==> src/rtl/rr_req_agent.sv <==
// rtl/rr_req_agent.sv - per-client request agent in front of a 16-way round-robin arbiter
//
// Purpose: tracks up to DEPTH outstanding requests per client, presents the
// request vector to the arbiter, retires one request per consumed grant and
// flags overflow, starvation and illegal grants.
//
// Ports:
//   clk, rst_n   - rising-edge clock, asynchronous active-low reset
//   push[15:0]   - per-client enqueue pulse
//   gnt[15:0]    - one-hot grant from the arbiter
//   clr_starve   - per-client clear of the sticky starve flag
//   req[15:0]    - request vector to the arbiter (combinational)
//   full[15:0]   - client pending count equals DEPTH (combinational)
//   done[15:0]   - one-cycle pulse after a consumed grant
//   starve[15:0] - sticky: client waited TIMEOUT or more cycles
//   ovf[15:0]    - sticky: a push was dropped because the client was full
//   err_gnt      - one-cycle pulse after a non-one-hot grant or a grant to an empty client
module rr_req_agent #(
  parameter int DEPTH   = 7,
  parameter int TIMEOUT = 64
) (
  input  logic        clk,
  input  logic        rst_n,
  input  logic [15:0] push,
  input  logic [15:0] gnt,
  input  logic [15:0] clr_starve,
  output logic [15:0] req,
  output logic [15:0] full,
  output logic [15:0] done,
  output logic [15:0] starve,
  output logic [15:0] ovf,
  output logic        err_gnt
);

  localparam int CW = $clog2(DEPTH + 1);
  localparam logic [CW-1:0] C_DEPTH   = CW'(DEPTH);
  localparam logic [7:0]    C_WAITMAX = 8'(TIMEOUT - 1);

  logic [CW-1:0] r_cnt  [16];
  logic [7:0]    r_wcnt [16];
  logic [15:0]   r_done;
  logic [15:0]   r_starve;
  logic [15:0]   r_ovf;
  logic          r_err_gnt;

  logic [15:0] w_nonempty;
  logic [15:0] w_full;
  logic [15:0] w_req;
  logic [15:0] w_consume;
  logic [15:0] w_push_ok;
  logic [15:0] w_drop;
  logic        w_multi;
  logic        w_err;

  // More than one grant bit set: x & (x-1) clears the lowest set bit.
  assign w_multi = |(gnt & (gnt - 16'd1));
  assign w_err   = w_multi | (|(gnt & ~w_nonempty));

  always_comb begin
    w_nonempty = '0;
    w_full     = '0;
    w_req      = '0;
    w_consume  = '0;
    w_push_ok  = '0;
    w_drop     = '0;
    for (int i = 0; i < 16; i++) begin
      w_nonempty[i] = (r_cnt[i] != '0);
      w_full[i]     = (r_cnt[i] == C_DEPTH);
      // A granted client hides its last pending request so the arbiter
      // cannot re-grant it in the following cycle.
      w_req[i]      = (r_cnt[i] > (gnt[i] ? CW'(1) : CW'(0)));
      w_consume[i]  = gnt[i] & w_nonempty[i] & ~w_multi;
      // A push into a full client fits only if a slot frees in the same cycle.
      w_push_ok[i]  = push[i] & (~w_full[i] | w_consume[i]);
      w_drop[i]     = push[i] & w_full[i] & ~w_consume[i];
    end
  end

  always_ff @(posedge clk or negedge rst_n) begin
    if (!rst_n) begin
      for (int i = 0; i < 16; i++) begin
        r_cnt[i]  <= '0;
        r_wcnt[i] <= '0;
      end
      r_done    <= '0;
      r_starve  <= '0;
      r_ovf     <= '0;
      r_err_gnt <= 1'b0;
    end else begin
      for (int i = 0; i < 16; i++) begin
        // A non-one-hot grant freezes every pending count for that cycle.
        if (!w_multi) begin
          if (w_push_ok[i] && !w_consume[i]) begin
            r_cnt[i] <= r_cnt[i] + CW'(1);
          end else if (w_consume[i] && !w_push_ok[i]) begin
            r_cnt[i] <= r_cnt[i] - CW'(1);
          end
        end

        if (!w_req[i] || w_consume[i]) begin
          r_wcnt[i] <= '0;
        end else if (r_wcnt[i] != 8'hff) begin
          r_wcnt[i] <= r_wcnt[i] + 8'd1;
        end

        // Set has priority over clear.
        if (w_req[i] && !w_consume[i] && (r_wcnt[i] == C_WAITMAX)) begin
          r_starve[i] <= 1'b1;
        end else if (clr_starve[i]) begin
          r_starve[i] <= 1'b0;
        end

        if (w_drop[i]) begin
          r_ovf[i] <= 1'b1;
        end
      end
      r_done    <= w_consume;
      r_err_gnt <= w_err;
    end
  end

  assign req     = w_req;
  assign full    = w_full;
  assign done    = r_done;
  assign starve  = r_starve;
  assign ovf     = r_ovf;
  assign err_gnt = r_err_gnt;

endmodule

==> config.mk <==
export PLATFORM = ihp-sg13g2
export DESIGN_NAME = rr_req_agent
export DESIGN_NICKNAME = d
export VERILOG_FILES = /design/src/rtl/rr_req_agent.sv
export SDC_FILE = /design/constraint.sdc
export NUM_CORES = 1
export LEC_CHECK = 0
export ABC_AREA = 1
export BUFFER_PORTS_ARGS = -buffer_cell sg13g2_buf_2
export CAP_MARGIN = 25
export CORE_ASPECT_RATIO = 0.7
export CORE_MARGIN = 24
export CORE_UTILIZATION = 40
export DETAILED_ROUTE_END_ITERATION = 8
export PLACE_DENSITY = 0.61
export SLEW_MARGIN = 20
export SYNTH_ARGS = -nofsm -noshare
export SYNTH_HDL_FRONTEND = slang
export SYNTH_SLANG_ARGS = --single-unit
==> constraint.sdc <==
create_clock -name clk -period 4.3 [get_ports clk]
set_input_delay 0.43 -clock clk [delete_from_list [all_inputs] [get_ports clk]]
set_output_delay 0.43 -clock clk [all_outputs]
set_load 0.02 [all_outputs]
==> ihp-sg13g2_excerpts/config.mk <==
# Some lines of ihp-sg13g2/config.mk
# A value set with ?= is a default, which the design's own settings replace.
export DONT_USE_CELLS += \
sg13g2_lgcp_1 \
sg13g2_sighold \
sg13g2_slgcp_1 \
sg13g2_dfrbp_2
export IO_PLACER_V ?= Metal2
export IO_PLACER_H ?= Metal3
export CORE_MARGIN ?= 17.5
export PLACE_DENSITY ?= 0.65
export MIN_ROUTING_LAYER    ?= Metal2
export MAX_ROUTING_LAYER    ?= Metal5
==> ihp-sg13g2_excerpts/tech.lef <==
# Some lines of ihp-sg13g2/lef/sg13g2_tech.lef
LAYER Metal1
  TYPE ROUTING ;
  DIRECTION HORIZONTAL ;
  PITCH 0.42 ;
  WIDTH 0.16 ;
END Metal1
LAYER Metal2
  TYPE ROUTING ;
  DIRECTION VERTICAL ;
  PITCH 0.48 ;
  WIDTH 0.20 ;
END Metal2
LAYER Metal3
  TYPE ROUTING ;
  DIRECTION HORIZONTAL ;
  PITCH 0.42 ;
  WIDTH 0.20 ;
END Metal3
LAYER Metal4
  TYPE ROUTING ;
  DIRECTION VERTICAL ;
  PITCH 0.48 ;
  WIDTH 0.20 ;
END Metal4
LAYER Metal5
  TYPE ROUTING ;
  DIRECTION HORIZONTAL ;
  PITCH 0.42 ;
  WIDTH 0.20 ;
END Metal5
# Some lines of ihp-sg13g2/lef/sg13g2_stdcell.lef
SITE CoreSite
  CLASS CORE ;
  SIZE 0.48 BY 3.78 ;
END CoreSite
==> ihp-sg13g2_excerpts/setRC.tcl <==
# Some lines of ihp-sg13g2/setRC.tcl
# kohm/um and pF/um, for estimates until the routed wires are extracted.
set_layer_rc -layer Metal2 -resistance 2.53519E-03 -capacitance 1.69121E-04
set_layer_rc -layer Metal3 -resistance 1.54329E-03 -capacitance 1.82832E-04
set_layer_rc -layer Metal4 -resistance 6.31424E-04 -capacitance 1.66454E-04
set_layer_rc -layer Metal5 -resistance 6.84051E-04 -capacitance 8.57431E-05
set_wire_rc -signal -resistance 2.07259E-03 -capacitance 1.73072E-04
set_wire_rc -clock -resistance 2.48603E-03 -capacitance 1.44812E-04
==> ihp-sg13g2_excerpts/cells.lib <==
/* Parts of the Liberty data used for synthesis and timing (excerpt, values as in the source).
   Cells: for some kinds of gate, the type with the most instances after synthesis of the first run.
   It also covers part of the worst setup path after layout of the first run. Delay tables are given
   for some arcs of that path. The other tables are samples, cut to their first index points. Other
   cells, attributes and tables are omitted. */
/* ihp-sg13g2/lib/sg13g2_stdcell_typ_1p20V_25C.lib */
library (sg13g2_stdcell_typ_1p20V_25C) {
  delay_model : table_lookup;
  capacitive_load_unit (1,pf);
  leakage_power_unit : "1pW";
  time_unit : "1ns";
  voltage_unit : "1V";
  input_threshold_pct_fall : 50;
  input_threshold_pct_rise : 50;
  nom_temperature : 25;
  nom_voltage : 1.2;
  output_threshold_pct_fall : 50;
  output_threshold_pct_rise : 50;
  slew_lower_threshold_pct_fall : 20;
  slew_lower_threshold_pct_rise : 20;
  slew_upper_threshold_pct_fall : 80;
  slew_upper_threshold_pct_rise : 80;
  operating_conditions (sg13g2_stdcell_typ_1p20V_25C) {
    process : 1;
    temperature : 25;
    voltage : 1.2;
  }
  lu_table_template (TIMING_DELAY_7x7ds1) {
    variable_1 : input_net_transition;
    variable_2 : total_output_net_capacitance;
  }
  power_lut_template (passive_POWER_7x1ds1) {
    variable_1 : input_transition_time;
  }
  cell (sg13g2_dfrbpq_1) {
    area : 48.9888;
    cell_leakage_power : 510.516;
    pin (Q) {
      direction : "output";
      function : "IQ";
    }
    pin (CLK) {
      direction : "input";
      capacitance : 0.00276968;
      internal_power () {
        rise_power (passive_POWER_7x1ds1) {
          index_1 ("0.0186, 0.0966, 0.174");
          values ( \
            "0.0110468, 0.0106605, 0.0106869" \
          );
        }
      }
    }
    pin (D) {
      direction : "input";
      capacitance : 0.00141962;
    }
    pin (RESET_B) {
      direction : "input";
      capacitance : 0.00508666;
    }
    ff (IQ,IQN) {
      clear : "RESET_B'";
      clocked_on : "CLK";
      next_state : "D";
    }
  }
  cell (sg13g2_inv_1) {
    area : 5.4432;
    cell_leakage_power : 63.0032;
    pin (Y) {
      direction : "output";
      function : "!(A)";
      timing () {
        related_pin : "A";
        timing_sense : negative_unate;
        timing_type : combinational;
        cell_fall (TIMING_DELAY_7x7ds1) {
          index_1 ("0.0186, 0.0966, 0.174, 0.3294, 0.6408, 1.263, 2.5074");
          index_2 ("0.001, 0.0234, 0.039, 0.0648, 0.108, 0.18, 0.3");
          values ( \
            "0.0198838, 0.0721482, 0.106608, 0.163526, 0.258838, 0.417664, 0.68239", \
            "0.0396842, 0.11785, 0.155482, 0.21366, 0.309006, 0.467732, 0.732414", \
            "0.0504068, 0.151895, 0.196172, 0.259858, 0.357974, 0.517016, 0.781368", \
            "0.0639681, 0.20284, 0.259958, 0.33725, 0.447722, 0.613551, 0.87889", \
            "0.0825663, 0.278092, 0.355484, 0.457674, 0.59548, 0.788178, 1.07181", \
            "0.10692, 0.382434, 0.493138, 0.633677, 0.820791, 1.06594, 1.40599", \
            "0.138582, 0.518518, 0.678865, 0.883179, 1.1421, 1.4823, 1.92415" \
          );
        }
      }
    }
    pin (A) {
      direction : "input";
      capacitance : 0.00286745;
    }
  }
  cell (sg13g2_nand2_1) {
    area : 7.2576;
    cell_leakage_power : 81.2456;
    pin (Y) {
      direction : "output";
      function : "!(A*B)";
      timing () {
        related_pin : "A";
        timing_sense : negative_unate;
        timing_type : combinational;
        cell_rise (TIMING_DELAY_7x7ds1) {
          index_1 ("0.0186, 0.0966, 0.174, 0.3294, 0.6408, 1.263, 2.5074");
          index_2 ("0.001, 0.0234, 0.039, 0.0648, 0.108, 0.18, 0.3");
          values ( \
            "0.022718, 0.0868603, 0.130096, 0.20142, 0.320847, 0.520133, 0.85146", \
            "0.0437056, 0.129513, 0.174291, 0.246105, 0.365471, 0.565524, 0.89649", \
            "0.0541793, 0.163308, 0.213434, 0.287968, 0.407899, 0.606988, 0.938816", \
            "0.0673349, 0.215685, 0.278617, 0.36541, 0.493274, 0.695091, 1.0268", \
            "0.0822709, 0.29173, 0.37664, 0.49014, 0.644312, 0.865312, 1.20561", \
            "0.0964593, 0.388683, 0.511224, 0.665425, 0.871485, 1.1448, 1.53076", \
            "0.10454, 0.507495, 0.681373, 0.905076, 1.19194, 1.56387, 2.05647" \
          );
        }
      }
    }
    pin (A) {
      direction : "input";
      capacitance : 0.00288593;
    }
    pin (B) {
      direction : "input";
      capacitance : 0.00297812;
    }
  }
  cell (sg13g2_nor2_1) {
    area : 7.2576;
    cell_leakage_power : 82.9235;
    pin (Y) {
      direction : "output";
      function : "!(A+B)";
    }
    pin (A) {
      direction : "input";
      capacitance : 0.00304068;
    }
    pin (B) {
      direction : "input";
      capacitance : 0.00291906;
    }
  }
  cell (sg13g2_nor2_2) {
    area : 10.8864;
    pin (Y) {
      direction : "output";
      function : "!(A+B)";
      timing () {
        related_pin : "B";
        timing_sense : negative_unate;
        timing_type : combinational;
        cell_rise (TIMING_DELAY_7x7ds1) {
          index_1 ("0.0186, 0.0966, 0.174, 0.3294, 0.6408, 1.263, 2.5074");
          index_2 ("0.001, 0.0234, 0.039, 0.0648, 0.108, 0.18, 0.3");
          values ( \
            "0.0310609, 0.0993172, 0.144975, 0.219761, 0.344584, 0.552478, 0.899323", \
            "0.0515849, 0.133242, 0.179925, 0.255235, 0.380412, 0.588677, 0.935714", \
            "0.062146, 0.161613, 0.212425, 0.289809, 0.415365, 0.623506, 0.970105", \
            "0.0767924, 0.204997, 0.266687, 0.354271, 0.486423, 0.696637, 1.04305", \
            "0.0960221, 0.26652, 0.346924, 0.456857, 0.612191, 0.839146, 1.19266", \
            "0.121341, 0.34647, 0.454533, 0.599503, 0.797765, 1.07213, 1.46405", \
            "0.153764, 0.45101, 0.594452, 0.790402, 1.05603, 1.41106, 1.90204" \
          );
        }
      }
    }
    pin (A) {
      direction : "input";
      capacitance : 0.00580332;
    }
    pin (B) {
      direction : "input";
      capacitance : 0.00560432;
    }
  }
}
The excerpt's cells in the synthesized netlist of the first run
{"cell": "dfrbpq_1", "count": 225, "total_area_um2": 11022.5}
{"cell": "inv_1", "count": 195, "total_area_um2": 1061.4}
{"cell": "nor2_1", "count": 178, "total_area_um2": 1291.9}
{"cell": "nand2_1", "count": 167, "total_area_um2": 1212.0}
{"cell": "nor2_2", "count": 11, "total_area_um2": 119.8}
{"cell": "types not in the excerpt (24)", "count": 518, "total_area_um2": 5535.6}
{"cell": "total", "count": 1294, "total_area_um2": 20243.1}

Worst setup path after layout of the first run, arc by arc
Extracted parasitics: loads include the wires, and delays are computed at the effective capacitance, not at the whole load.
{"block": "layout_launch", "path_kind": "input to register", "input_arrival_ns": 0.4300}
{"cell": "buf_2", "arc": "A -> X", "edge_in_out": "fall -> fall", "input_wire_delay_ns": 0.0000, "input_slew_ns": 0.0001, "fanout": 3, "output_load_pF": 0.0154, "arc_delay_ns": 0.0716, "out_arrival_ns": 0.5017}
{"cell": "inv_1", "arc": "A -> Y", "edge_in_out": "fall -> rise", "input_wire_delay_ns": 0.0002, "input_slew_ns": 0.0350, "fanout": 4, "output_load_pF": 0.0307, "arc_delay_ns": 0.1139, "out_arrival_ns": 0.6157}
{"cell": "nand4_1", "arc": "B -> Y", "edge_in_out": "rise -> fall", "input_wire_delay_ns": 0.0010, "input_slew_ns": 0.1298, "fanout": 3, "output_load_pF": 0.0137, "arc_delay_ns": 0.2126, "out_arrival_ns": 0.8293}
{"cell": "nor3_2", "arc": "C -> Y", "edge_in_out": "fall -> rise", "input_wire_delay_ns": 0.0001, "input_slew_ns": 0.1858, "fanout": 4, "output_load_pF": 0.0143, "arc_delay_ns": 0.1528, "out_arrival_ns": 0.9823}
{"cell": "nand3_1", "arc": "A -> Y", "edge_in_out": "rise -> fall", "input_wire_delay_ns": 0.0001, "input_slew_ns": 0.1404, "fanout": 3, "output_load_pF": 0.0158, "arc_delay_ns": 0.1835, "out_arrival_ns": 1.1659}
{"cell": "nor2_2", "arc": "B -> Y", "edge_in_out": "fall -> rise", "input_wire_delay_ns": 0.0002, "input_slew_ns": 0.1635, "fanout": 1, "output_load_pF": 0.0070, "arc_delay_ns": 0.0869, "out_arrival_ns": 1.2530}
{"cell": "nand2_2", "arc": "A -> Y", "edge_in_out": "rise -> fall", "input_wire_delay_ns": 0.0000, "input_slew_ns": 0.0693, "fanout": 2, "output_load_pF": 0.0075, "arc_delay_ns": 0.0576, "out_arrival_ns": 1.3106}
{"cell": "nand2_1", "arc": "A -> Y", "edge_in_out": "fall -> rise", "input_wire_delay_ns": 0.0000, "input_slew_ns": 0.0424, "fanout": 1, "output_load_pF": 0.0046, "arc_delay_ns": 0.0405, "out_arrival_ns": 1.3511}
{"cell": "nor2b_2", "arc": "B_N -> Y", "edge_in_out": "rise -> rise", "input_wire_delay_ns": 0.0000, "input_slew_ns": 0.0391, "fanout": 2, "output_load_pF": 0.0080, "arc_delay_ns": 0.1092, "out_arrival_ns": 1.4604}
{"cell": "nand3_1", "arc": "A -> Y", "edge_in_out": "rise -> fall", "input_wire_delay_ns": 0.0000, "input_slew_ns": 0.0636, "fanout": 8, "output_load_pF": 0.0635, "arc_delay_ns": 0.4396, "out_arrival_ns": 1.9000}
{"cell": "buf_1", "arc": "A -> X", "edge_in_out": "fall -> fall", "input_wire_delay_ns": 0.0018, "input_slew_ns": 0.5296, "fanout": 7, "output_load_pF": 0.0536, "arc_delay_ns": 0.2888, "out_arrival_ns": 2.1906}
{"cell": "nor2b_2", "arc": "A -> Y", "edge_in_out": "fall -> rise", "input_wire_delay_ns": 0.0014, "input_slew_ns": 0.1732, "fanout": 2, "output_load_pF": 0.0083, "arc_delay_ns": 0.0892, "out_arrival_ns": 2.2812}
{"cell": "inv_1", "arc": "A -> Y", "edge_in_out": "rise -> fall", "input_wire_delay_ns": 0.0001, "input_slew_ns": 0.0745, "fanout": 3, "output_load_pF": 0.0124, "arc_delay_ns": 0.0701, "out_arrival_ns": 2.3514}
{"cell": "nand2_1", "arc": "A -> Y", "edge_in_out": "fall -> rise", "input_wire_delay_ns": 0.0001, "input_slew_ns": 0.0540, "fanout": 2, "output_load_pF": 0.0081, "arc_delay_ns": 0.0555, "out_arrival_ns": 2.4070}
{"cell": "nand3_1", "arc": "A -> Y", "edge_in_out": "rise -> fall", "input_wire_delay_ns": 0.0001, "input_slew_ns": 0.0502, "fanout": 4, "output_load_pF": 0.0200, "arc_delay_ns": 0.1736, "out_arrival_ns": 2.5806}
{"cell": "o21ai_1", "arc": "B1 -> Y", "edge_in_out": "fall -> rise", "input_wire_delay_ns": 0.0002, "input_slew_ns": 0.1847, "fanout": 1, "output_load_pF": 0.0066, "arc_delay_ns": 0.0944, "out_arrival_ns": 2.6752}
{"cell": "nand2_2", "arc": "A -> Y", "edge_in_out": "rise -> fall", "input_wire_delay_ns": 0.0000, "input_slew_ns": 0.1086, "fanout": 5, "output_load_pF": 0.0198, "arc_delay_ns": 0.1018, "out_arrival_ns": 2.7770}
{"cell": "nor2_1", "arc": "B -> Y", "edge_in_out": "fall -> rise", "input_wire_delay_ns": 0.0001, "input_slew_ns": 0.0990, "fanout": 1, "output_load_pF": 0.0037, "arc_delay_ns": 0.0764, "out_arrival_ns": 2.8535}
{"cell": "nand2_1", "arc": "B -> Y", "edge_in_out": "rise -> fall", "input_wire_delay_ns": 0.0000, "input_slew_ns": 0.0630, "fanout": 1, "output_load_pF": 0.0035, "arc_delay_ns": 0.0603, "out_arrival_ns": 2.9138}
{"cell": "nand2_1", "arc": "A -> Y", "edge_in_out": "fall -> rise", "input_wire_delay_ns": 0.0000, "input_slew_ns": 0.0360, "fanout": 1, "output_load_pF": 0.0018, "arc_delay_ns": 0.0300, "out_arrival_ns": 2.9438}
{"block": "layout_capture", "arrival_time_ns": 2.9438, "t_required_ns": 4.4762, "path_slack_ns": 1.5323}

==> out/results.txt, run 1 <==
largest net degree at the start of global routing - 9
total CTS buffers - 38
crit path cell chain - buf_2 > inv_1 > nand4_1 > nor3_2 > nand3_1 > nor2_2 > nand2_2 > nand2_1 > nor2b_2 > nand3_1 > buf_1 > nor2b_2 > inv_1 > nand2_1 > nand3_1 > o21ai_1 > nand2_2 > nor2_1 > nand2_1 > nand2_1
ant diodes - 0
main combinational cell family by area after synthesis - simple AND/OR/NAND/NOR gates
most used cell along the critical path - nand2_1
reg2reg setup slack - 2.78 ns
Yosys top cell area share - 54.45%
FF-to-FF path depth - 13
period utilization - 64.37%
post-synthesis mux area share - 0%
Die Ht - 236.2 um
Mapped Cells - 1294
DRC - 0
placed insts - 1466
beginning of the critical path - gnt[2]
fin util - 46.98%
vias in the first global route - 9143
Critical Path End - r_cnt[44]$_DFFE_PN0P_
TritonCTS clock tree - built
Setup CP Type - input pin to register
Final min period - 2.768 ns
Pleak - 1774 nW
Post-DP HPWL - 28900 um
Most used DFF post-synth - dfrbpq_1
sequential-to-total area share from yosys stat - 54.45%
routed len/inst - 24.39 um
DRT Wirelength - 36810 um
initial antenna violation count - 0
DRT Pass-1 Iters - 4
via count - 8540
Min-Delay Path Class - input pin to register
Reg clk slew, reported paths - 0.03 ns
RSZ-0062 raised after global routing - false
io pins - 131
WL Metal2 - 18580 um
final setup TNS - 0 ns
core box area - 49790 sq um
status - finished clean
Non-Filler Instances - 1509
biggest area consumer among synthesized cells - dfrbpq_1
Synth Warn # - 1
cell with the most instances after synthesis - dfrbpq_1
worst r2r dst - r_wcnt[41]$_DFFE_PN0P_
Worst path slowest cell - nand3_1
post-synthesis xor/xnor area fraction - 8.318%
worst reg2reg startpoint - r_wcnt[40]$_DFFE_PN0P_
number of tapcells - 0
Bufs on Longest Clock Path - 3
H-tree depth - 3
number of I/O port buffers - 130
die area - 74850 sq um
Area Overhead vs Synth - 15.55%
Metal4 wire length - 176 um
worst-case clock skew - 0.008599 ns
# setup viols final - 0
Critical Path Max Stage Delay - 0.44 ns
GRT Overall Usage - 6.455%
total congestion overflow - 0
Slew headroom - 78.88%
Syn Nets - 1344
Worst Path Arrival - 2.94 ns
row count - 49
CP Capture Type - register
cts repair resizes - 0
pwr dens - 222.7 nW/um^2
Post-CTS Hold Buffers - 0
required time worst endpoint - 4.48 ns
wire length on Metal3 - 18050 um
clock sinks - 225
worst skew pair latency - 0.30 ns
routability cong. - 0.5295
die width - 316.9 um
top cells by count, synth - dfrbpq_1 (225), inv_1 (195), nor2_1 (178)
Post-CTS Repair Setup Buffers - 0
Via density - 5.659
share of cells above drive strength 1 - 14.51%
cell area after synthesis - 20240 sq um
Max Fclk - 361.3 MHz
Final #Nets - 1556
max-fanout violation count - 0
worst slew pin tran - 0.5296 ns
synth top area cells - dfrbpq_1 (54%), xnor2_1 (8.2%), nor2_1 (6.4%), nand2_1 (6.0%), a21oi_1 (5.3%)
clk root buf - buf_8
post-synthesis compound-gate area fraction - 9.796%
simple-gate area share of the yosys netlist - 21.19%
crit-path max FO - 8
first-pass GRT wire length - 58100 um
max-slew violation count - 0
Synth Register Bits - 225
Startpoint Class - input pin
Avg Cell Area, Syn - 15.64 sq um
DRT iter0 DRCs - 348
post-synth cell types - 29
ANT nets after route - 0
Max VDD drop - 4.113 mV
starting density of the core - 40.66%
Max Cap Viol - 0
Fin. Hold Viols - 0
-- area by class of cell --
| type | count | area, sq um |
|---|---|---|
| sequential | 225 | 11020 |
| clock inverter | 1 | 5.443 |
| multi-input combinational | 853 | 7956 |
| inverter | 201 | 1105 |
| timing repair buffer | 187 | 1593 |
| fill | 2923 | 26400 |
| clock buffer | 42 | 1709 |
-- worst max-delay path: cells and delay by family --
kind,cells,cell delay (ns)
AND/OR/NAND/NOR,15,1.87
buffers and inverters,4,0.54
AO/OA/AOI/OAI,1,0.09
-- worst min path at each step --
stage / startpoint / to / slack, ns / cells past startpoint
3_5_place_dp: ovf[15]$_DFFE_PN0P_ / ovf[15]$_DFFE_PN0P_ / 0.28 / 1
2_1_floorplan: r_wcnt[56]$_DFFE_PN0P_ / r_wcnt[56]$_DFFE_PN0P_ / 0.26 / 1
5_1_grt: clr_starve[8] / starve[8]$_DFFE_PN0P_ / 0.24 / 2
3_3_place_gp: ovf[13]$_DFFE_PN0P_ / ovf[13]$_DFFE_PN0P_ / 0.27 / 1
6_report: clr_starve[8] / starve[8]$_DFFE_PN0P_ / 0.28 / 2
4_1_cts: clr_starve[8] / starve[8]$_DFFE_PN0P_ / 0.24 / 2
-- sequential cells by signal (all words and copies together) (netlist names) --
name	cells
r_wcnt	128
r_cnt	48
ovf	16
err_gnt	1
done	16
starve	16
-- layer usage --
layer / up-vias / part of all wire, % / global-route usage (%)
Metal5: - / 0.0027 / 0
Metal4: 2 / 0.48 / 0
Metal3: 56 / 49 / 11.65
Metal2: 3819 / 50 / 14.43
Metal1: 4663 / - / -
-- power by group --
group | total [mW] | internal, mW | switching [mW]
Clock | 1.91 | 1.27 | 0.645
Sequential | 3.00 | 2.97 | 0.0365
Combinational | 0.294 | 0.132 | 0.162
Total | 5.21 | 4.36 | 0.844
-- metrics by stage --
stage / hold slack [ns] / worst slack [ns] / cell area, sq um / power (mW)
after floorplan: 0.2644 / 2.120 / 20240 / 3.215
after global placement: 0.2723 / 1.349 / 21680 / 3.313
after detailed placement: 0.2752 / 1.211 / 21680 / 3.318
final: 0.2757 / 1.532 / 23390 / 5.209
after global routing: 0.2359 / 1.281 / 23390 / 5.362
after CTS: 0.2395 / 1.522 / 23390 / 5.243
-- placed cells by master (no fill, tap or decap), drive strengths merged --
cell type  Yosys  layout
nor2         189     189
a21o           2       2
nand2        175     175
nand2b        40      40
xnor2        114     114
and2           2       2
and3           4       4
nand3         48      48
inv          201     202
o21ai         60      60
a21oi        136     136
a221oi         3       3
nor2b         37      37
xor2           2       2
dfrbpq       225     225
nor3          30      30
buf           15     229
a22oi          4       4
nand4          4       4
nand3b         3       3
-- logic make-up after synthesis --
logic type,count (synthesis)
xor gates and xnor gates,116
and+or+nand+nor,532
buffers and inverters,216
AOI/OAI and AO/OA,205
DFF,225
Power figures use the tool's default switching activity.
==> run 2, diff against run 1 <==
==> constraint.sdc (replaced) <==
create_clock -name clk -period 2.9 [get_ports clk]
set_input_delay 0.29 -clock clk [delete_from_list [all_inputs] [get_ports clk]]
set_output_delay 0.29 -clock clk [all_outputs]
set_load 0.02 [all_outputs]
==> run 2 against run 1 <==
Effect of this change:
- worst setup slack lost 1.0 ns
- first-iteration DRC count fell by 7.2%
- clock skew rose by 0.00059 ns
- final cell count is 0.33% higher
- critical path depth down 3
- hold slack worse by 0.14 ns
- combinational power increased by 49%
- global-route usage about the same
- clock power grew 49%
- critical path type unchanged
- largest power group unchanged
- highest routed layer is now Metal4
==> out/results.txt, run 2 (synthesis gave the netlist of run 1 again) <==
status - finished clean
Min-Delay Path Class - input pin to register
Max VDD drop - 5.422 mV
total CTS buffers - 38
TritonCTS clock tree - built
Max Fclk - 418.2 MHz
Critical Path Max Stage Delay - 0.27 ns
DRT Wirelength - 36740 um
worst skew pair latency - 0.30 ns
Via density - 5.645
routed len/inst - 24.26 um
vias in the first global route - 9108
final setup TNS - 0 ns
commonest non-fill, non-tap cell in the layout - dfrbpq_1
WL Metal2 - 18510 um
die area - 74850 sq um
share of cells above drive strength 1 - 14.53%
max-slew violation count - 0
Worst Path Arrival - 2.57 ns
total congestion overflow - 0
GRT Overall Usage - 6.472%
Most flops, register - r_wcnt
Setup CP Type - input pin to register
final hold slack - 0.1359 ns
worst slew pin tran - 0.3420 ns
required time worst endpoint - 3.08 ns
fin util - 47.09%
Worst path slowest cell - buf_1
cts repair resizes - 0
CP Capture Type - register
clock sinks - 225
clk root buf - buf_8
row count - 49
Area Overhead vs Synth - 15.81%
Bufs on Longest Clock Path - 3
Die Ht - 236.2 um
core box area - 49790 sq um
cell area after layout - 23440 sq um
multi-input combinational cell area - 7956 sq um
fill cell total of the finished layout - 2956
die width - 316.9 um
Placed Instance Area - 21730 sq um
H-tree depth - 3
number of I/O port buffers - 130
routability cong. - 0.5254
Final min period - 2.391 ns
io pins - 131
wire length on Metal3 - 18010 um
DRT Pass-1 Iters - 4
DRC - 0
starting density of the core - 40.66%
leading cell types in the layout, fill and taps excluded - dfrbpq_1 (225), inv_1 (196), nor2_1 (178)
max reg flops - 128
crit-path max FO - 8
ANT nets after route - 0
Post-DP HPWL - 28870 um
worst-case clock skew - 0.009188 ns
via count - 8546
Post-CTS Repair Setup Buffers - 0
Reg clk slew, reported paths - 0.03 ns
# setup viols final - 0
most used cell along the critical path - nand2_1
DRT iter0 DRCs - 323
largest registers - r_wcnt: 128 flops, r_cnt: 48 flops
period utilization - 82.46%
initial antenna violation count - 0
Fin. Hold Viols - 0
Slew headroom - 86.36%
register area - 11020 sq um
ant diodes - 0
number of tapcells - 0
largest net degree at the start of global routing - 9
Pleak - 1768 nW
pwr dens - 329.5 nW/um^2
RSZ-0062 raised after global routing - false
Startpoint Class - input pin
crit path cell chain - buf_2 > nor2_2 > nand4_1 > nor3_2 > nand3_1 > nor2_2 > nand2_2 > o21ai_1 > nand2_1 > nor2b_2 > buf_1 > nand2_1 > nand2_1 > nand3b_1 > a21oi_2 > nand2_1 > xnor2_1
Max Cap Viol - 0
Metal4 wire length - 210 um
max-fanout violation count - 0
Final #Nets - 1561
first-pass GRT wire length - 58100 um
Post-CTS Hold Buffers - 0
run 2: path summary, 6_finish.rpt:
check	startpoint	end	cells after the start	slack [ns]
hold reg to reg	ovf[4]$_DFFE_PN0P_	ovf[4]$_DFFE_PN0P_	2	0.28
min in group asynchronous	rst_n	r_cnt[29]$_DFFE_PN0P_	2	0.34
setup / recovery	gnt[1]	r_cnt[20]$_DFFE_PN0P_	17	0.51
hold / removal	clr_starve[8]	starve[8]$_DFFE_PN0P_	2	0.14
setup reg to reg	r_wcnt[40]$_DFFE_PN0P_	r_wcnt[41]$_DFFE_PN0P_	13	1.43
max in group asynchronous	rst_n	ovf[0]$_DFFE_PN0P_	5	1.83
run 2: metrics by stage:
step / instances / setup slack [ns] / power [mW]
floorplan: 1294 / 0.8595 / 4.767
finish: 1514 / 0.5087 / 7.726
CTS: 1514 / 0.5217 / 7.775
global placement: 1471 / 0.3220 / 4.913
global route: 1514 / 0.2589 / 7.963
detailed placement: 1471 / 0.1915 / 4.923
run 2: per-layer routing:
layer | share of wire, % | track usage, % | vias up
Metal5 | 0 | 0 | -
Metal4 | 0.57 | 0 | 0
Metal3 | 49 | 11.65 | 67
Metal2 | 50 | 14.52 | 3798
Metal1 | - | - | 4681
run 2: layout make-up:
| cell class | count | area share [%] |
|---|---|---|
| clock buffers | 42 | 7.290 |
| clock inverters | 1 | 0.02322 |
| inverters | 201 | 4.713 |
| multi-input cells | 853 | 33.94 |
| flip-flops and latches | 225 | 47.02 |
| repair buffers | 192 | 7.020 |
run 2: power breakdown:
part / switching, mW / internal (mW)
Combinational: 0.241 / 0.197
Sequential: 0.0548 / 4.40
Clock: 0.956 / 1.88
Total: 1.25 / 6.47
run 2: worst max-delay path: cells and delay by family:
family          cells  cell delay, ns
compound gates      2            0.27
xor+xnor            1            0.09
buf+inv             2            0.37
simple gates       12            1.54
==> run 3, diff against run 2 <==
--- a/config.mk
+++ b/config.mk
@@ -12,7 +12,7 @@
 export CORE_MARGIN = 24
 export CORE_UTILIZATION = 40
 export DETAILED_ROUTE_END_ITERATION = 8
-export PLACE_DENSITY = 0.61
+export PLACE_DENSITY = 0.64
 export SLEW_MARGIN = 20
 export SYNTH_ARGS = -nofsm -noshare
 export SYNTH_HDL_FRONTEND = slang
==> constraint.sdc (replaced) <==
create_clock -name clk -period 2.07 [get_ports clk]
set_input_delay 0.207 -clock clk [delete_from_list [all_inputs] [get_ports clk]]
set_output_delay 0.207 -clock clk [all_outputs]
set_load 0.02 [all_outputs]
==> run 3 against run 2 <==
Effect of this change:
- design area grew 3.3%
- first-iteration DRC count grew 31%
- combinational power grew 45%
- sequential share of layout area shrank 1.5 points
- clock skew shrank 0.0039 ns
- die area is the same
- wire length grew 3.2%
- non-clock buffer count grew 91
- critical path type unchanged
- largest cell class unchanged
==> out/results.txt, run 3 (synthesis gave the netlist of run 1 again) <==
Power, Total - 10.83 mW
Final #Nets - 1652
Min-Delay Path Class - input pin to register
beginning of the critical path - gnt[2]
Critical Path Max Stage Delay - 0.20 ns
Pleak - 1727 nW
number of tapcells - 0
DRT Pass-1 Iters - 4
commonest non-fill, non-tap cell in the layout - dfrbpq_1
Die Ht - 236.2 um
Most flops, register - r_wcnt
CP Capture Type - register
Logic pwr share - 5.9%
Worst Path Buf+Inv - 6
leading cell types in the layout, fill and taps excluded - dfrbpq_1 (225), inv_1 (195), nor2_1 (178)
Setup CP Type - input pin to register
switching share of power - 16.14%
Sequential Power Share - 57.6%
most used cell along the critical path - nand3_1
Switching Power - 1.748 mW
Via density - 5.571
initial antenna violation count - 0
Post-CTS Hold Buffers - 0
Non-Filler Instances - 1605
Bufs on Longest Clock Path - 3
DRT Wirelength - 37910 um
via count - 8941
Startpoint Class - input pin
Area Overhead vs Synth - 19.66%
worst skew pair latency - 0.29 ns
worst slew pin tran - 0.3072 ns
period utilization - 94.15%
starting density of the core - 40.66%
Placed Instance Area - 22450 sq um
row count - 49
crit path cell chain - buf_2 > inv_2 > nand4_1 > nor3_2 > nand3_1 > buf_1 > nor2_2 > nand2_2 > o21ai_1 > nand3_1 > buf_1 > buf_1 > nor2_2 > inv_2 > nand2_2 > nand3_1 > a21oi_2 > nand3_1 > xnor2_1
routed len/inst - 23.62 um
DRC - 0
vias in the first global route - 9327
die area - 74850 sq um
GRT Overall Usage - 6.567%
Worst path slowest cell - nand3_1
Reg clk slew, reported paths - 0.03 ns
ant diodes - 0
Pint - 9.080 mW
clock share of power - 36.5%
io pins - 131
Slew headroom - 87.75%
share of cells above drive strength 1 - 14.95%
ANT nets after route - 0
total CTS buffers - 38
Max Fclk - 513.1 MHz
core box area - 49790 sq um
hold path startpoint - clr_starve[8]
max-fanout violation count - 0
Fin. Hold Viols - 0
worst-case clock skew - 0.005318 ns
die width - 316.9 um
max-slew violation count - 0
number of I/O port buffers - 130
largest registers - r_wcnt: 128 flops, r_cnt: 48 flops
worst reg2reg startpoint - r_wcnt[104]$_DFFE_PN0P_
pwr dens - 447.1 nW/um^2
H-tree depth - 3
Max Cap Viol - 0
fin util - 48.65%
RSZ-0062 raised after global routing - true
Final min period - 1.949 ns
clk root buf - buf_8
TritonCTS clock tree - built
largest net degree at the start of global routing - 9
total congestion overflow - 0
Post-DP HPWL - 30270 um
Worst Path Arrival - 2.12 ns
required time worst endpoint - 2.24 ns
Top delay family on crit path - simple AND/OR/NAND/NOR gates
first-pass GRT wire length - 59350 um
cell area after layout - 24220 sq um
max reg flops - 128
placed insts - 1556
reg2reg setup slack - 0.63 ns
crit-path max FO - 4
Max VDD drop - 4.962 mV
clock sinks - 225
status - finished clean
# setup viols final - 0
routability cong. - 0.5222
DRT iter0 DRCs - 424
[run 3: changes by cell type in the layout (fill, tap and decap cells not counted)]
cell | before | now
inv_2 | 6 | 7
buf_1 | 61 | 134
inv_1 | 196 | 195
nor3_1 | 29 | 28
buf_2 | 130 | 139
buf_4 | 0 | 6
buf_8 | 10 | 13
nor3_2 | 1 | 2
[run 3: final cells by class]
type,instances,area [sq um]
repair buffers,283,2415
multi-input cells,853,7963
flip-flops and latches,225,11020
clock buffers,42,1709
clock inverters,1,5.443
inverters,201,1107
fillers,2912,25560
[run 3: worst reg2reg max path, stage by stage, from the launching register on]
cell and delay, ns:
dfrbpq_1 0.20, nand2_1 0.08, nor2b_1 0.11, nand2_1 0.10, nor2_1 0.07, inv_1 0.05
nor2_1 0.14, inv_1 0.08, nor2_1 0.07, inv_1 0.05, nor2_1 0.11, inv_1 0.13
a21oi_1 0.09, nor3_1 0.05
[run 3: timing repair]
item	in CTS	in global routing
setup buffers	0	6
resized for setup	0	3
endpoints found under the setup margin	0	15
[run 3: metrics by stage]
| step | setup WS [ns] | hold WS [ns] | TNS (ns) |
|---|---|---|---|
| final | 0.1211 | 0.06484 | 0 |
| after global routing | -0.02296 | 0.02592 | -0.03021 |
| after CTS | 0.1308 | 0.03643 | 0 |
| after detailed placement | -0.1818 | 0.2732 | -5.041 |
| after global placement | -0.1380 | 0.2732 | -2.258 |
| after floorplan | 0.1125 | 0.2644 | 0 |
[run 3: path summary, 6_finish.rpt]
| check | end | depth (start not counted) |
|---|---|---|
| setup / recovery | r_cnt[14]$_DFFE_PN0P_ | 19 |
| hold / removal | starve[8]$_DFFE_PN0P_ | 2 |
| setup reg to reg | r_wcnt[105]$_DFFE_PN0P_ | 13 |
| hold reg to reg | ovf[13]$_DFFE_PN0P_ | 1 |
| max in group asynchronous | r_cnt[42]$_DFFE_PN0P_ | 4 |
| min in group asynchronous | r_wcnt[112]$_DFFE_PN0P_ | 1 |
[run 3: power groups by stage]
stage | Clock (mW) | Combinational [mW] | Sequential, mW
after floorplan | 0 | 0.408 | 6.27
after global placement | 0 | 0.619 | 6.28
after detailed placement | 0 | 0.631 | 6.29
after CTS | 4.00 | 0.638 | 6.24
after global routing | 4.17 | 0.723 | 6.25
final | 3.95 | 0.635 | 6.24
[run 3: layer usage]
metal   track usage, %  routed length, um
Metal2           15.34              19550
Metal3           11.33              17900
Metal4         0.02884                467
Metal5               0                  0
